**src/rtl/fetch_if.sv**
```systemverilog
// Fetch unit bus: control-unit handshake (fetch_req/jump/ir/opcode/status)
// and program-memory request/acknowledge channel.
//   master : the fetch unit (drives mem_rd/mem_addr, ir, opcode, status, pc)
//   slave  : the environment (control unit + program memory)
interface fetch_if #(
  parameter int unsigned ADDR_W = 8,
  parameter int unsigned WORD_W = 16
);
  logic              fetch_req;
  logic              jump_en;
  logic [ADDR_W-1:0] jump_addr;
  logic              mem_rd;
  logic [ADDR_W-1:0] mem_addr;
  logic [WORD_W-1:0] mem_rdata;
  logic              mem_ack;
  logic [WORD_W-1:0] ir;
  logic [4:0]        opcode;
  logic              ir_valid;
  logic              busy;
  logic              halted;
  logic [ADDR_W-1:0] pc;

  modport master (
    input  fetch_req, jump_en, jump_addr, mem_rdata, mem_ack,
    output mem_rd, mem_addr, ir, opcode, ir_valid, busy, halted, pc
  );

  modport slave (
    output fetch_req, jump_en, jump_addr, mem_rdata, mem_ack,
    input  mem_rd, mem_addr, ir, opcode, ir_valid, busy, halted, pc
  );
endinterface

```
**src/rtl/fetch_unit.sv**
```systemverilog
// Instruction fetch unit: owns PC and IR, fetches one word per request from
// program memory over a req/ack handshake and presents ir/opcode to the
// control unit. Halts permanently (until reset) on opcode HALT_OP.
// Ports:
//   clk    : system clock, rising edge
//   rst_n  : asynchronous active-low reset
//   bus    : fetch_if.master (control handshake, memory channel, status)
module fetch_unit #(
  parameter int unsigned ADDR_W  = 8,
  parameter int unsigned WORD_W  = 16,
  parameter logic [4:0]  HALT_OP = 5'b11111
) (
  input  logic   clk,
  input  logic   rst_n,
  fetch_if.master bus
);

  typedef enum logic [1:0] {
    ST_IDLE = 2'd0,
    ST_WAIT = 2'd1,
    ST_HALT = 2'd2
  } state_t;

  state_t            r_state;
  logic [ADDR_W-1:0] r_pc;
  logic [WORD_W-1:0] r_ir;
  logic              r_ir_valid;
  logic              r_mem_rd;
  logic [ADDR_W-1:0] r_mem_addr;
  logic              r_busy;
  logic              r_halted;
  logic              r_jmp_pend;
  logic [ADDR_W-1:0] r_jmp_addr;

  // A jump arriving on the acknowledge cycle is the latest one and wins.
  logic              w_jmp_hit;
  logic [ADDR_W-1:0] w_jmp_tgt;
  logic [ADDR_W-1:0] w_pc_next;

  assign w_jmp_hit = bus.jump_en | r_jmp_pend;
  assign w_jmp_tgt = bus.jump_en ? bus.jump_addr : r_jmp_addr;
  // Sequential PC wraps naturally at 2^ADDR_W.
  assign w_pc_next = w_jmp_hit ? w_jmp_tgt : (r_mem_addr + ADDR_W'(1));

  // Fetch FSM with all outputs registered.
  always_ff @(posedge clk or negedge rst_n) begin
    if (!rst_n) begin
      r_state    <= ST_IDLE;
      r_pc       <= '0;
      r_ir       <= '0;
      r_ir_valid <= 1'b0;
      r_mem_rd   <= 1'b0;
      r_mem_addr <= '0;
      r_busy     <= 1'b0;
      r_halted   <= 1'b0;
      r_jmp_pend <= 1'b0;
      r_jmp_addr <= '0;
    end else begin
      unique case (r_state)
        ST_IDLE: begin
          if (bus.fetch_req) begin
            r_mem_addr <= bus.jump_en ? bus.jump_addr : r_pc;
            r_mem_rd   <= 1'b1;
            r_ir_valid <= 1'b0;
            r_busy     <= 1'b1;
            r_state    <= ST_WAIT;
          end
          if (bus.jump_en) begin
            r_pc <= bus.jump_addr;
          end
        end

        ST_WAIT: begin
          if (bus.mem_ack) begin
            r_ir       <= bus.mem_rdata;
            r_ir_valid <= 1'b1;
            r_mem_rd   <= 1'b0;
            r_busy     <= 1'b0;
            r_pc       <= w_pc_next;
            r_jmp_pend <= 1'b0;
            if (bus.mem_rdata[WORD_W-1 -: 5] == HALT_OP) begin
              r_halted <= 1'b1;
              r_state  <= ST_HALT;
            end else begin
              r_state  <= ST_IDLE;
            end
          end else if (bus.jump_en) begin
            r_jmp_pend <= 1'b1;
            r_jmp_addr <= bus.jump_addr;
          end
        end

        ST_HALT: begin
          r_state <= ST_HALT;
        end

        default: begin
          r_state <= ST_IDLE;
        end
      endcase
    end
  end

  assign bus.mem_rd   = r_mem_rd;
  assign bus.mem_addr = r_mem_addr;
  assign bus.ir       = r_ir;
  // Opcode decodes straight from IR so the control unit sees it with ir_valid.
  assign bus.opcode   = r_ir[WORD_W-1 -: 5];
  assign bus.ir_valid = r_ir_valid;
  assign bus.busy     = r_busy;
  assign bus.halted   = r_halted;
  assign bus.pc       = r_pc;

endmodule

```
**src/flat_wrapper.sv**
```systemverilog
// flat-port wrapper written by rule: the top's interface ports become plain ports
module fetch_unit_flat 
#(
  parameter int unsigned ADDR_W  = 8,
  parameter int unsigned WORD_W  = 16,
  parameter logic [4:0]  HALT_OP = 5'b11111
)
  (clk, rst_n, bus_fetch_req, bus_jump_en, bus_jump_addr, bus_mem_rdata, bus_mem_ack, bus_mem_rd, bus_mem_addr, bus_ir, bus_opcode, bus_ir_valid, bus_busy, bus_halted, bus_pc);
  fetch_if #(.ADDR_W(ADDR_W), .WORD_W(WORD_W)) bus_i ();
  input  logic clk;
  input  logic rst_n;
  input wire logic [$bits(bus_i.fetch_req)-1:0] bus_fetch_req;
  input wire logic [$bits(bus_i.jump_en)-1:0] bus_jump_en;
  input wire logic [$bits(bus_i.jump_addr)-1:0] bus_jump_addr;
  input wire logic [$bits(bus_i.mem_rdata)-1:0] bus_mem_rdata;
  input wire logic [$bits(bus_i.mem_ack)-1:0] bus_mem_ack;
  output wire logic [$bits(bus_i.mem_rd)-1:0] bus_mem_rd;
  output wire logic [$bits(bus_i.mem_addr)-1:0] bus_mem_addr;
  output wire logic [$bits(bus_i.ir)-1:0] bus_ir;
  output wire logic [$bits(bus_i.opcode)-1:0] bus_opcode;
  output wire logic [$bits(bus_i.ir_valid)-1:0] bus_ir_valid;
  output wire logic [$bits(bus_i.busy)-1:0] bus_busy;
  output wire logic [$bits(bus_i.halted)-1:0] bus_halted;
  output wire logic [$bits(bus_i.pc)-1:0] bus_pc;
  assign bus_i.fetch_req = bus_fetch_req;
  assign bus_i.jump_en = bus_jump_en;
  assign bus_i.jump_addr = bus_jump_addr;
  assign bus_i.mem_rdata = bus_mem_rdata;
  assign bus_i.mem_ack = bus_mem_ack;
  assign bus_mem_rd = bus_i.mem_rd;
  assign bus_mem_addr = bus_i.mem_addr;
  assign bus_ir = bus_i.ir;
  assign bus_opcode = bus_i.opcode;
  assign bus_ir_valid = bus_i.ir_valid;
  assign bus_busy = bus_i.busy;
  assign bus_halted = bus_i.halted;
  assign bus_pc = bus_i.pc;
  fetch_unit #(.ADDR_W(ADDR_W), .WORD_W(WORD_W), .HALT_OP(HALT_OP)) u_core (.clk(clk), .rst_n(rst_n), .bus(bus_i));
endmodule
```
**config.mk**
```make
export PLATFORM = ihp-sg13g2
export DESIGN_NAME = fetch_unit_flat
export DESIGN_NICKNAME = d
export VERILOG_FILES = /design/src/rtl/fetch_if.sv /design/src/rtl/fetch_unit.sv /design/src/flat_wrapper.sv
export SDC_FILE = /design/constraint.sdc
export NUM_CORES = 1
export LEC_CHECK = 0
export CAP_MARGIN = 25
export CORE_UTILIZATION = 50
export CTS_CLUSTER_DIAMETER = 50
export DETAILED_ROUTE_END_ITERATION = 10
export DONT_BUFFER_PORTS = 1
export PLACE_DENSITY = 0.69
export SKIP_CTS_REPAIR_TIMING = 1
export SLEW_MARGIN = 40
export SYNTH_ARGS = -nofsm -noshare
export SYNTH_HDL_FRONTEND = slang
export SYNTH_SLANG_ARGS = --single-unit
```
**constraint.sdc**
```tcl
create_clock -name clk -period 2.43 [get_ports clk]
set_input_delay 0.243 -clock clk [delete_from_list [all_inputs] [get_ports clk]]
set_output_delay 0.243 -clock clk [all_outputs]
set_load 0.01 [all_outputs]
```
**ihp-sg13g2_excerpts/config.mk**
```make
# Some lines of ihp-sg13g2/config.mk
# The design's config.mk overrides what is set with ?=.
export DONT_USE_CELLS += \
sg13g2_lgcp_1 \
sg13g2_sighold \
sg13g2_slgcp_1 \
sg13g2_dfrbp_2
export IO_PLACER_V ?= Metal2
export IO_PLACER_H ?= Metal3
export CORE_MARGIN ?= 17.5
export PLACE_DENSITY ?= 0.65
export MIN_ROUTING_LAYER    ?= Metal2
export MAX_ROUTING_LAYER    ?= Metal5
```
**ihp-sg13g2_excerpts/tech.lef**
```lef
# Some lines of ihp-sg13g2/lef/sg13g2_tech.lef
LAYER Metal2
  TYPE ROUTING ;
  DIRECTION VERTICAL ;
  PITCH 0.48 ;
  WIDTH 0.20 ;
END Metal2
LAYER Metal3
  TYPE ROUTING ;
  DIRECTION HORIZONTAL ;
  PITCH 0.42 ;
  WIDTH 0.20 ;
END Metal3
LAYER Metal4
  TYPE ROUTING ;
  DIRECTION VERTICAL ;
  PITCH 0.48 ;
  WIDTH 0.20 ;
END Metal4
LAYER Metal5
  TYPE ROUTING ;
  DIRECTION HORIZONTAL ;
  PITCH 0.42 ;
  WIDTH 0.20 ;
END Metal5
# Some lines of ihp-sg13g2/lef/sg13g2_stdcell.lef
SITE CoreSite
  CLASS CORE ;
  SIZE 0.48 BY 3.78 ;
END CoreSite
```
**ihp-sg13g2_excerpts/setRC.tcl**
```tcl
# Some lines of ihp-sg13g2/setRC.tcl
# Resistance in kohm and capacitance in pF, per um of wire. Final timing uses extracted values instead.
set_layer_rc -layer Metal2 -resistance 2.53519E-03 -capacitance 1.69121E-04
set_layer_rc -layer Metal3 -resistance 1.54329E-03 -capacitance 1.82832E-04
set_layer_rc -layer Metal4 -resistance 6.31424E-04 -capacitance 1.66454E-04
set_layer_rc -layer Metal5 -resistance 6.84051E-04 -capacitance 8.57431E-05
set_wire_rc -signal -resistance 2.07259E-03 -capacitance 1.73072E-04
set_wire_rc -clock -resistance 2.48603E-03 -capacitance 1.44812E-04
```
**ihp-sg13g2_excerpts/cells.lib**
```liberty
/* Excerpt of the cell library that the flow read, with its values unchanged. It holds, for a
   selection of cell families, the type with the most instances after synthesis (run 1). It also
   covers part of the worst setup path after synthesis (run 1). Some of that path's arcs have their
   delay table, with only the index points near the path's slews and loads. Where several tables fit
   an arc's edges, the slowest sets its delay; tables that set no delay on this path are left out.
   The other tables are samples, cut to their first index points. Everything else is left out. */
/* ihp-sg13g2/lib/sg13g2_stdcell_typ_1p20V_25C.lib */
library (sg13g2_stdcell_typ_1p20V_25C) {
  delay_model : table_lookup;
  capacitive_load_unit (1,pf);
  leakage_power_unit : "1pW";
  time_unit : "1ns";
  voltage_unit : "1V";
  nom_temperature : 25;
  nom_voltage : 1.2;
  operating_conditions (sg13g2_stdcell_typ_1p20V_25C) {
    process : 1;
    temperature : 25;
    voltage : 1.2;
  }
  power_lut_template (POWER_7x7ds1) {
    variable_1 : input_transition_time;
    variable_2 : total_output_net_capacitance;
  }
  lu_table_template (TIMING_DELAY_7x7ds1) {
    variable_1 : input_net_transition;
    variable_2 : total_output_net_capacitance;
  }
  power_lut_template (passive_POWER_7x1ds1) {
    variable_1 : input_transition_time;
  }
  cell (sg13g2_a21oi_1) {
    area : 9.072;
    cell_leakage_power : 114.477;
    pin (Y) {
      direction : "output";
      function : "!((A1*A2)+B1)";
      max_capacitance : 0.3;
    }
    pin (A1) {
      direction : "input";
      capacitance : 0.00301392;
      rise_capacitance : 0.00298592;
      fall_capacitance : 0.00304192;
    }
    pin (A2) {
      direction : "input";
      capacitance : 0.00304949;
      rise_capacitance : 0.00309582;
      fall_capacitance : 0.00300316;
    }
    pin (B1) {
      direction : "input";
      capacitance : 0.00287829;
      rise_capacitance : 0.0029488;
      fall_capacitance : 0.00280779;
    }
  }
  cell (sg13g2_and2_1) {
    area : 9.072;
    pin (X) {
      direction : "output";
      function : "(A*B)";
      max_capacitance : 0.3;
      timing () {
        related_pin : "A";
        timing_sense : positive_unate;
        timing_type : combinational;
        cell_rise (TIMING_DELAY_7x7ds1) {
          index_1 ("0.0186, 0.0966");
          index_2 ("0.001, 0.0234");
          values ( \
            "0.0662975, 0.135082", \
            "0.0984872, 0.168245" \
          );
        }
      }
    }
    pin (A) {
      direction : "input";
      capacitance : 0.00254256;
      rise_capacitance : 0.00254437;
      fall_capacitance : 0.00254074;
    }
    pin (B) {
      direction : "input";
      capacitance : 0.00253612;
      rise_capacitance : 0.0025895;
      fall_capacitance : 0.00248274;
    }
  }
  cell (sg13g2_buf_8) {
    area : 23.5872;
    pin (X) {
      direction : "output";
      function : "A";
      max_capacitance : 2.4;
      timing () {
        related_pin : "A";
        timing_sense : positive_unate;
        timing_type : combinational;
        cell_rise (TIMING_DELAY_7x7ds1) {
          index_1 ("0.0186, 0.0966");
          index_2 ("0.001, 0.1872");
          values ( \
            "0.0558704, 0.128711", \
            "0.0936785, 0.167695" \
          );
        }
      }
    }
    pin (A) {
      direction : "input";
      capacitance : 0.00856578;
      rise_capacitance : 0.00870885;
      fall_capacitance : 0.00842272;
    }
  }
  cell (sg13g2_dfrbpq_1) {
    area : 48.9888;
    cell_leakage_power : 510.516;
    pin (Q) {
      direction : "output";
      function : "IQ";
      max_capacitance : 0.3;
    }
    pin (CLK) {
      direction : "input";
      capacitance : 0.00276968;
      rise_capacitance : 0.00296935;
      fall_capacitance : 0.00253673;
      internal_power () {
        rise_power (passive_POWER_7x1ds1) {
          index_1 ("0.0186, 0.0966, 0.174");
          values ( \
            "0.0110468, 0.0106605, 0.0106869" \
          );
        }
      }
    }
    pin (D) {
      direction : "input";
      capacitance : 0.00141962;
      rise_capacitance : 0.00140953;
      fall_capacitance : 0.00142972;
    }
    pin (RESET_B) {
      direction : "input";
      capacitance : 0.00508666;
      rise_capacitance : 0.00509659;
      fall_capacitance : 0.00507838;
    }
    ff (IQ,IQN) {
      clear : "RESET_B'";
      clocked_on : "CLK";
      next_state : "D";
    }
  }
  cell (sg13g2_mux2_1) {
    area : 18.144;
    cell_leakage_power : 246.339;
    pin (X) {
      direction : "output";
      function : "(!S*A0)+(S*A1)";
      max_capacitance : 0.3;
      timing () {
        related_pin : "S";
        timing_sense : negative_unate;
        timing_type : combinational;
        when : "(A0 * !A1)";
        cell_fall (TIMING_DELAY_7x7ds1) {
          index_1 ("0.0186, 0.0966");
          index_2 ("0.001, 0.0234");
          values ( \
            "0.138607, 0.204684", \
            "0.171992, 0.237997" \
          );
        }
      }
      internal_power () {
        related_pin : "S";
        rise_power (POWER_7x7ds1) {
          index_1 ("0.0186, 0.0966, 0.174");
          index_2 ("0.001, 0.0234, 0.039");
          values ( \
            "0.00907677, 0.00945737, 0.00948487", \
            "0.00898543, 0.00934673, 0.00940513", \
            "0.00895423, 0.00924473, 0.00930633" \
          );
        }
      }
    }
    pin (A0) {
      direction : "input";
      capacitance : 0.00278055;
      rise_capacitance : 0.00282301;
      fall_capacitance : 0.00273808;
    }
    pin (A1) {
      direction : "input";
      capacitance : 0.00288461;
      rise_capacitance : 0.0029269;
      fall_capacitance : 0.00284232;
    }
    pin (S) {
      direction : "input";
      capacitance : 0.00505031;
      rise_capacitance : 0.00509659;
      fall_capacitance : 0.00500403;
    }
  }
  cell (sg13g2_nor2_1) {
    area : 7.2576;
    cell_leakage_power : 82.9235;
    pin (Y) {
      direction : "output";
      function : "!(A+B)";
      max_capacitance : 0.3;
    }
    pin (A) {
      direction : "input";
      capacitance : 0.00304068;
      rise_capacitance : 0.00301218;
      fall_capacitance : 0.00306918;
    }
    pin (B) {
      direction : "input";
      capacitance : 0.00291906;
      rise_capacitance : 0.00299277;
      fall_capacitance : 0.00284534;
    }
  }
  cell (sg13g2_nor2b_2) {
    area : 12.7008;
    pin (Y) {
      direction : "output";
      function : "!(A+!B_N)";
      max_capacitance : 0.6;
      timing () {
        related_pin : "B_N";
        timing_sense : positive_unate;
        timing_type : combinational;
        cell_rise (TIMING_DELAY_7x7ds1) {
          index_1 ("0.0186, 0.0966, 0.174");
          index_2 ("0.001, 0.0468");
          values ( \
            "0.0785573, 0.213982", \
            "0.116584, 0.252127", \
            "0.14183, 0.278166" \
          );
        }
      }
    }
    pin (A) {
      direction : "input";
      capacitance : 0.00567165;
      rise_capacitance : 0.00582798;
      fall_capacitance : 0.00551533;
    }
    pin (B_N) {
      direction : "input";
      capacitance : 0.00268047;
      rise_capacitance : 0.00272502;
      fall_capacitance : 0.00263592;
    }
  }
  cell (sg13g2_o21ai_1) {
    area : 9.072;
    cell_leakage_power : 126.64;
    pin (Y) {
      direction : "output";
      function : "!((A1+A2)*B1)";
      max_capacitance : 0.3;
    }
    pin (A1) {
      direction : "input";
      capacitance : 0.00337155;
      rise_capacitance : 0.00346418;
      fall_capacitance : 0.00327892;
    }
    pin (A2) {
      direction : "input";
      capacitance : 0.0033406;
      rise_capacitance : 0.00352754;
      fall_capacitance : 0.00315366;
    }
    pin (B1) {
      direction : "input";
      capacitance : 0.00320963;
      rise_capacitance : 0.00329962;
      fall_capacitance : 0.00311964;
    }
  }
}
```
The excerpt's cells in the synthesized netlist (run 1)

Instances and area:

| library cell     | count | area of all instances (um2) |
|---|---|---|
| dfrbpq_1         | 46    | 2,253.5 |
| a21oi_1          | 27    | 244.9 |
| mux2_1           | 22    | 399.2 |
| o21ai_1          | 17    | 154.2 |
| nor2_1           | 16    | 116.1 |
| and2_1           | 9     | 81.6 |
| buf_8            | 7     | 165.1 |
| nor2b_2          | 2     | 25.4 |
| other types (21) | 87    | 830.7 |
| all cells        | 233   | 4,270.8 |

Slew, load and delay along the worst setup path after synthesis (run 1)

OpenSTA, ideal clock, no wires.

Kind: input to register
Arrival at the input port: 0.2430 ns

Arc by arc:

| library cell | arc      | edge in and out | slew at the input (ns) | fanout | load capacitance (pF) | cell delay (ns) | arrival at the output (ns) |
|---|---|---|---|---|---|---|---|
| buf_8        | A -> X   | rise -> rise    | 0.0000                 | 10     | 0.0283                | 0.0575          | 0.3005 |
| nor2b_2      | B_N -> Y | rise -> rise    | 0.0267                 | 5      | 0.0147                | 0.1230          | 0.4235 |
| and2_1       | A -> X   | rise -> rise    | 0.0791                 | 1      | 0.0087                | 0.1152          | 0.5387 |
| buf_8        | A -> X   | rise -> rise    | 0.0500                 | 10     | 0.0438                | 0.0880          | 0.6267 |
| mux2_1       | S -> X   | rise -> fall    | 0.0363                 | 1      | 0.0014                | 0.1475          | 0.7741 |

Arrival time: 0.7741 ns
Required time: 2.3084 ns
Slack: 1.5342 ns

==> results of run 1 <==
==> metrics by stage <==
stage | cell area [um2] | utilization (%) | cells
after floorplan | 4270 | - | 233
after global placement | 4080 | 48.8 | 225
after detailed placement | 4080 | 48.8 | 225
after CTS | 4220 | 50.5 | 236
after global routing | 4220 | 50.5 | 236
final | 4220 | 50.5 | 236
==> final timing paths <==
kind / from / to / slack, ns / cells past startpoint
min: bus_mem_ack / u_core.r_jmp_pend$_DFFE_PN0P_ / 0.09 / 1
max in group asynchronous: rst_n / u_core.bus.ir[2]$_DFFE_PN0P_ / 2.28 / 0
min in group asynchronous: rst_n / u_core.bus.mem_addr[5]$_DFFE_PN0P_ / 0.11 / 0
max reg2reg: u_core.r_state[1]$_DFFE_PN0P_ / u_core.bus.ir[12]$_DFFE_PN0P_ / 1.07 / 5
max: u_core.r_state[1]$_DFFE_PN0P_ / u_core.bus.ir[12]$_DFFE_PN0P_ / 1.07 / 5
min reg2reg: u_core.r_jmp_addr[4]$_DFFE_PN0P_ / u_core.r_jmp_addr[4]$_DFFE_PN0P_ / 0.31 / 2
==> synth_stat cells, drive strengths merged <==
cell	number
nor2	17
buf	19
nand2b	5
or3	1
nand3	6
and4	2
nand2	8
nor3	4
o21ai	17
inv	12
a22oi	8
a21oi	27
and3	1
nor4	1
xor2	3
dfrbpq	46
and2	9
mux2	22
nor2b	12
nand4	2
a21o	5
nand3b	1
a221oi	3
xnor2	2
==> power groups by stage <==
| stage | Combinational [mW] | Sequential [mW] | Clock, mW |
|---|---|---|---|
| 2_1_floorplan | 0.342 | 1.49 | 0 |
| 4_1_cts | 0.343 | 1.56 | 0.309 |
| 3_3_place_gp | 0.336 | 1.57 | 0 |
| 5_1_grt | 0.389 | 1.58 | 0.339 |
| 3_5_place_dp | 0.345 | 1.57 | 0 |
| 6_report | 0.343 | 1.55 | 0.299 |
==> critical path: cells and delay by family (launching register included) <==
kind                   cells  cell delay (ns)
buffers and inverters      3             0.63
AND/OR/NAND/NOR            1             0.18
multiplexers               1             0.21
flip-flops                 1             0.23
==> flip-flops by register name, summed over array words and instances, names as in the netlist <==
register / flops
u_core.bus.halted: 1
u_core.bus.ir: 16
u_core.bus.ir_valid: 1
u_core.bus.mem_addr: 8
u_core.bus.mem_rd: 1
u_core.bus.pc: 8
u_core.r_jmp_addr: 8
u_core.r_jmp_pend: 1
u_core.r_state: 2
==> cell type report <==
type                            count  area [um2]  area share, %
Sequential cell                    46        2250           53.4
Inverter                           12        65.3           1.55
Clock buffer                        9         131           3.09
Timing Repair Buffer               11        79.8           1.89
Multi-Input combinational cell    156        1680           39.9
Clock inverter                      2        10.9          0.258
==> metal layers <==
| layer | vias to the layer above | track usage (%) |
|---|---|---|
| Metal1 | 843 | - |
| Metal2 | 782 | 17.0 |
| Metal3 | 28 | 10.5 |
| Metal4 | 0 | 0 |
| Metal5 | - | 0 |
==> cell usage in the layout (no fill, tap or decap), types with 3 or more instances in the layout <==
cell,instances
dfrbpq_1,46
nand2_1,8
a21o_1,5
a221oi_1,3
inv_1,14
mux2_1,22
buf_1,11
xor2_1,3
nand3_1,6
nand2b_1,5
nor2_1,16
nor3_1,4
buf_4,9
nor2b_1,10
a22oi_1,8
o21ai_1,17
a21oi_1,27
and2_1,9
==> cell families after synthesis <==
group | share of synthesized area (%)
AOI/OAI and AO/OA | 13.9
xor gates and xnor gates | 1.70
buffers and inverters | 7.82
DFF | 52.8
muxes | 9.35
and+or+nand+nor | 14.5
==> impl_metrics.csv, run 1 <==
group,metric,value,unit
die,ios,70,
pwr,swShare,23.5,%
logic_synthesis,ys_ff_latch,46,
placed_design,dp_hpwl,5.75,mm
timing,fin_crit,1.36,ns
logic_synthesis,yosysTopAreaCell,"dfrbpq_1",
critical_path,path_max_fanout,8,
critical_path,cp.required,2.54,ns
timing,worstMarginPinSlew,0.243,ns
clocking,numCtsBuffers,9,
pwr,p_int,1.67,mW
detailed_routing,drt-initial-drc-count,88,
logic_synthesis,syn-instance-count,233,
die,initial_utilization,51.1,%
clocking,cts_root_buf,"buf_4",
pwr,p_total,2.19,mW
timing,slew_headroom,90.3,%
placed_design,gp_congestion,0.485,
timing,rsz0062_at_grt,"no",
outcome,outcome,"complete, no violations",
die,fp.dieH,127,um
logic_synthesis,synth_area_leaders,"dfrbpq_1, mux2_1, a21oi_1",
finish,syn_to_final_growth,-1.10,%
detailed_routing,wl_per_cell,32.0,um
timing,fin_tns_setup,0,ns
critical_path,cp_common_cell,"buf_1",
detailed_routing,wl_metal4,141,um
placed_design,port_buffers,0,
pwr,pwr-share-clk,13.7,%
pwr,switching_power,0.515,mW
critical_path,crit_type,"register to register",
critical_path,crit_chain,"buf_1 > nand3b_1 > buf_1 > buf_1 > mux2_1",
detailed_routing,wl,7.54,mm
grt,grt_pass1_wl,11.4,mm
finish,insertedDiodeCount,0,
flow_run,cap_viol_max_count,0,
grt,gr-total-overflow,0,
detailed_routing,via_per_inst,7.00,
critical_path,start_kind,"register",
die,die_area,16200,um2
die,coreArea,8360,um2
timing,holdWs,0.0929,ns
timing,fin_worst_skew,0.00306,ns
timing,hold_viol_final,0,
finish,fillers,478,
logic_synthesis,yosys_warnings,1,
pwr,p_comb_share,15.7,%
detailed_routing,vias,1653,
detailed_routing,top_layer,"Metal4",
logic_synthesis,synth_top_area_share,52.8,%
timing,slew_violations,0,
logic_synthesis,seq_area_frac_synth,52.8,%
pwr,seqPwrFrac,70.6,%
timing,setup_viol,0,
logic_synthesis,yosysUniqueCellTypes,29,
detailed_routing,drc_errors,0,
worst_hold_path,hp-class,"input pin to register",
finish,final_layout_size_suffix_gt1_share,5.08,%
clocking,htree_levels,3,
detailed_routing,ant_nets,0,
detailed_routing,first_pass_iters,4,
grt,antenna_found_initial,0,
logic_synthesis,avgSynthCellArea,18.3,um2
timing,finalCritPeriodShare,55.8,%
logic_synthesis,netlist_area,4270,um2
timing,max_freq,737,MHz
pwr,max-vdd-ir-drop,0.00535,V
critical_path,crit_slowest_cell,"buf_1",
grt,grt.total_usage,6.66,%
logic_synthesis,syn_nets,262,
die,num_rows,24,
die,dieWidth,127,um
critical_path,arrival,1.47,ns
timing,drv_fanout,0,
grt,grt_max_degree,47,
clocking,clock_sinks,46,
timing,timing.final.ws_setup,1.07,ns
finish,layout.nets,265,
grt,grt_pass1_vias,1666,
clocking,clk_latency,0.23,ns
clocking,cts_tree,"done",
pwr,power_density,518,nW/um2
critical_path,max_stage_delay,0.25,ns
placed_design,pre_cts_ws,1.09,ns
die,nWellTaps,0,
pwr,leakage,277,nW
critical_path,worst_setup_path_end_kind,"register",
detailed_routing,metal2_length,3.97,mm
clocking,clk_pin_slew,0.04,ns
detailed_routing,wl_metal3,3.43,mm
clocking,clock_path_buffers,2,
Note: power is estimated with default switching activity, not from simulation.
==> inputs of run 2 (changes only) <==
PLACE_DENSITY = 0.71   (was 0.69)
clock period = 1.2 ns   (was 2.43 ns; I/O delays follow)
==> run 2 against run 1 <==
Against the previous run:
- maximum frequency up 22%
- global-route usage rose by 0.21 points
- final cell count increased by 8.9%
- clock skew up 0.0037 ns
- routed wire length is 9.7% higher
- count of clock-buffer cells in the layout unchanged
- critical path type unchanged
- worst setup slack got worse by 0.99 ns
- clock power grew 110%
- the flow now finishes with violations (max-fanout violations)
- register-to-register slack got worse by 0.99 ns
- die area stayed put
==> impl_metrics.csv, run 2 (synthesized netlist as in run 1, its figures left out) <==
group,metric,value,unit
detailed_routing,drt-initial-drc-count,154,
outcome,failed_checks,"max-fanout violations",
die,dieWidth,127,um
detailed_routing,wl_metal3,3.60,mm
grt,top_usage_layer,"Metal2",
critical_path,crit_chain,"nor2b_1 > nand2_1 > a22oi_1 > dlygate4sd3_1",
critical_path,ff2ff_setup_slack,0.09,ns
detailed_routing,drc_errors,0,
die,coreArea,8360,um2
placed_design,port_buffers,0,
detailed_routing,metal2_length,4.50,mm
pwr,p_int,3.44,mW
grt,grt_pass1_vias,1658,
detailed_routing,wl_metal4,175,um
pwr,seqPwrFrac,68.9,%
finish,layout_common_cells,"dfrbpq_1, a21oi_1, mux2_1",
grt,grt_use_metal2,17.9,%
critical_path,setup.worst_path.end,"u_core.r_jmp_pend$_DFFE_PN0P_",
outcome,outcome,"finished with violations",
timing,fin_tns_setup,0,ns
worst_hold_path,min_from,"bus_mem_rdata[1]",
pwr,pwr-share-clk,13.7,%
critical_path,path_max_fanout,6,
finish,final_layout_size_suffix_gt1_share,5.45,%
flow_run,cap_viol_max_count,0,
grt,gr-usage-metal3,10.5,%
grt,antenna_found_initial,0,
critical_path,crit_slowest_cell,"dlygate4sd3_1",
timing,setup_viol,0,
timing,worstMarginPinSlew,0.739,ns
finish,largest_reg_flops,16,
placed_design,dp_hpwl,5.92,mm
die,die_area,16200,um2
critical_path,crit_path_start,"u_core.r_state[0]$_DFFE_PN0P_",
timing,rsz0062_at_grt,"no",
critical_path,max_stage_delay,0.38,ns
pwr,leakage,265,nW
timing,drv_fanout,2,
timing,slew_violations,0,
detailed_routing,via_per_inst,6.70,
detailed_routing,wl_per_cell,32.2,um
worst_hold_path,hp-class,"input pin to register",
critical_path,cp.required,1.31,ns
clocking,cts_tree,"done",
die,ios,70,
clocking,numCtsBuffers,9,
clocking,clock_path_buffers,2,
die,initial_utilization,51.1,%
critical_path,crit_type,"register to register",
critical_path,r2r-start,"u_core.r_state[0]$_DFFE_PN0P_",
critical_path,arrival,1.23,ns
timing,hold_viol_final,0,
grt,grt.total_usage,6.88,%
clocking,clk_latency,0.23,ns
finish,final_area,4550,um2
critical_path,r2r_end,"u_core.r_jmp_pend$_DFFE_PN0P_",
worst_hold_path,min_path_cells,1,
clocking,clock_sinks,46,
clocking,htree_levels,3,
critical_path,worst_setup_path_end_kind,"register",
grt,grt_pass1_wl,11.9,mm
pwr,p_total,4.54,mW
timing,holdWs,0.0204,ns
pwr,p_comb_share,17.4,%
timing,fin_worst_skew,0.00672,ns
timing,fin_crit,1.11,ns
detailed_routing,ant_nets,0,
detailed_routing,first_pass_iters,4,
finish,layout.nets,286,
clocking,cts_root_buf,"buf_4",
detailed_routing,wl,8.28,mm
pwr,switching_power,1.10,mW
finish,syn_to_final_growth,6.50,%
pwr,swShare,24.2,%
placed_design,dpl_cell_area,4110,um2
critical_path,reg2reg_depth,4,
pwr,power_density,998,nW/um2
placed_design,dp.cells,228,
finish,final_cells,257,
pwr,max-vdd-ir-drop,0.00562,V
timing,finalCritPeriodShare,92.7,%
clocking,clk_pin_slew,0.05,ns
die,num_rows,24,
grt,grt_max_degree,47,
grt,grt_util_metal4,0,%
critical_path,start_kind,"register",
finish,layout_commonest_cell,"dfrbpq_1",
grt,gr-total-overflow,0,
timing,max_freq,899,MHz
placed_design,gp_congestion,0.482,
die,nWellTaps,0,
timing,slew_headroom,70.5,%
die,fp.dieH,127,um
finish,insertedDiodeCount,0,
detailed_routing,vias,1723,
run 2: worst max-delay path: cells and delay by family, from the launching register on:
kind                   cells  cell delay (ns)
DFF                        1             0.24
and+or+nand+nor            2             0.29
AOI/OAI and AO/OA          1             0.08
buffers and inverters      1             0.38
run 2: metrics by stage:
step	setup WS [ns]	utilization (%)
2_1_floorplan	0.312	-
3_3_place_gp	0.198	49.2
3_5_place_dp	0.160	49.2
4_1_cts	0.133	50.9
5_1_grt	0.0183	54.4
6_report	0.0877	54.4
run 2: how the worst min path moves through the flow:
stage,to,slack [ns]
after CTS,u_core.r_jmp_pend$_DFFE_PN0P_,-0.04
after global routing,u_core.bus.ir[10]$_DFFE_PN0P_,0.0005
final,u_core.bus.ir[1]$_DFFE_PN0P_,0.02
after floorplan,u_core.r_jmp_pend$_DFFE_PN0P_,0.20
after detailed placement,u_core.r_jmp_pend$_DFFE_PN0P_,0.21
after global placement,u_core.r_jmp_pend$_DFFE_PN0P_,0.20
run 2: layout make-up:
cell class | count | area, um2
Clock inverter | 2 | 10.9
Fill cell | 455 | 3810
Inverter | 12 | 65.3
Sequential cell | 46 | 2250
Multi-Input combinational cell | 156 | 1680
Timing Repair Buffer | 32 | 405
Clock buffer | 9 | 131
run 2: power groups by stage:
stage	sequential (mW)	clock [mW]	combinational (mW)
after floorplan	3.02	0	0.692
after global placement	3.16	0	0.701
after detailed placement	3.17	0	0.724
after CTS	3.15	0.638	0.724
after global routing	3.20	0.700	0.885
final	3.13	0.620	0.792
run 2: metal layers:
metal   vias to the layer above  share of wire [%]
Metal1                      887                  -
Metal2                      792                 54
Metal3                       44                 44
Metal4                        0                2.1
Metal5                        -                  0
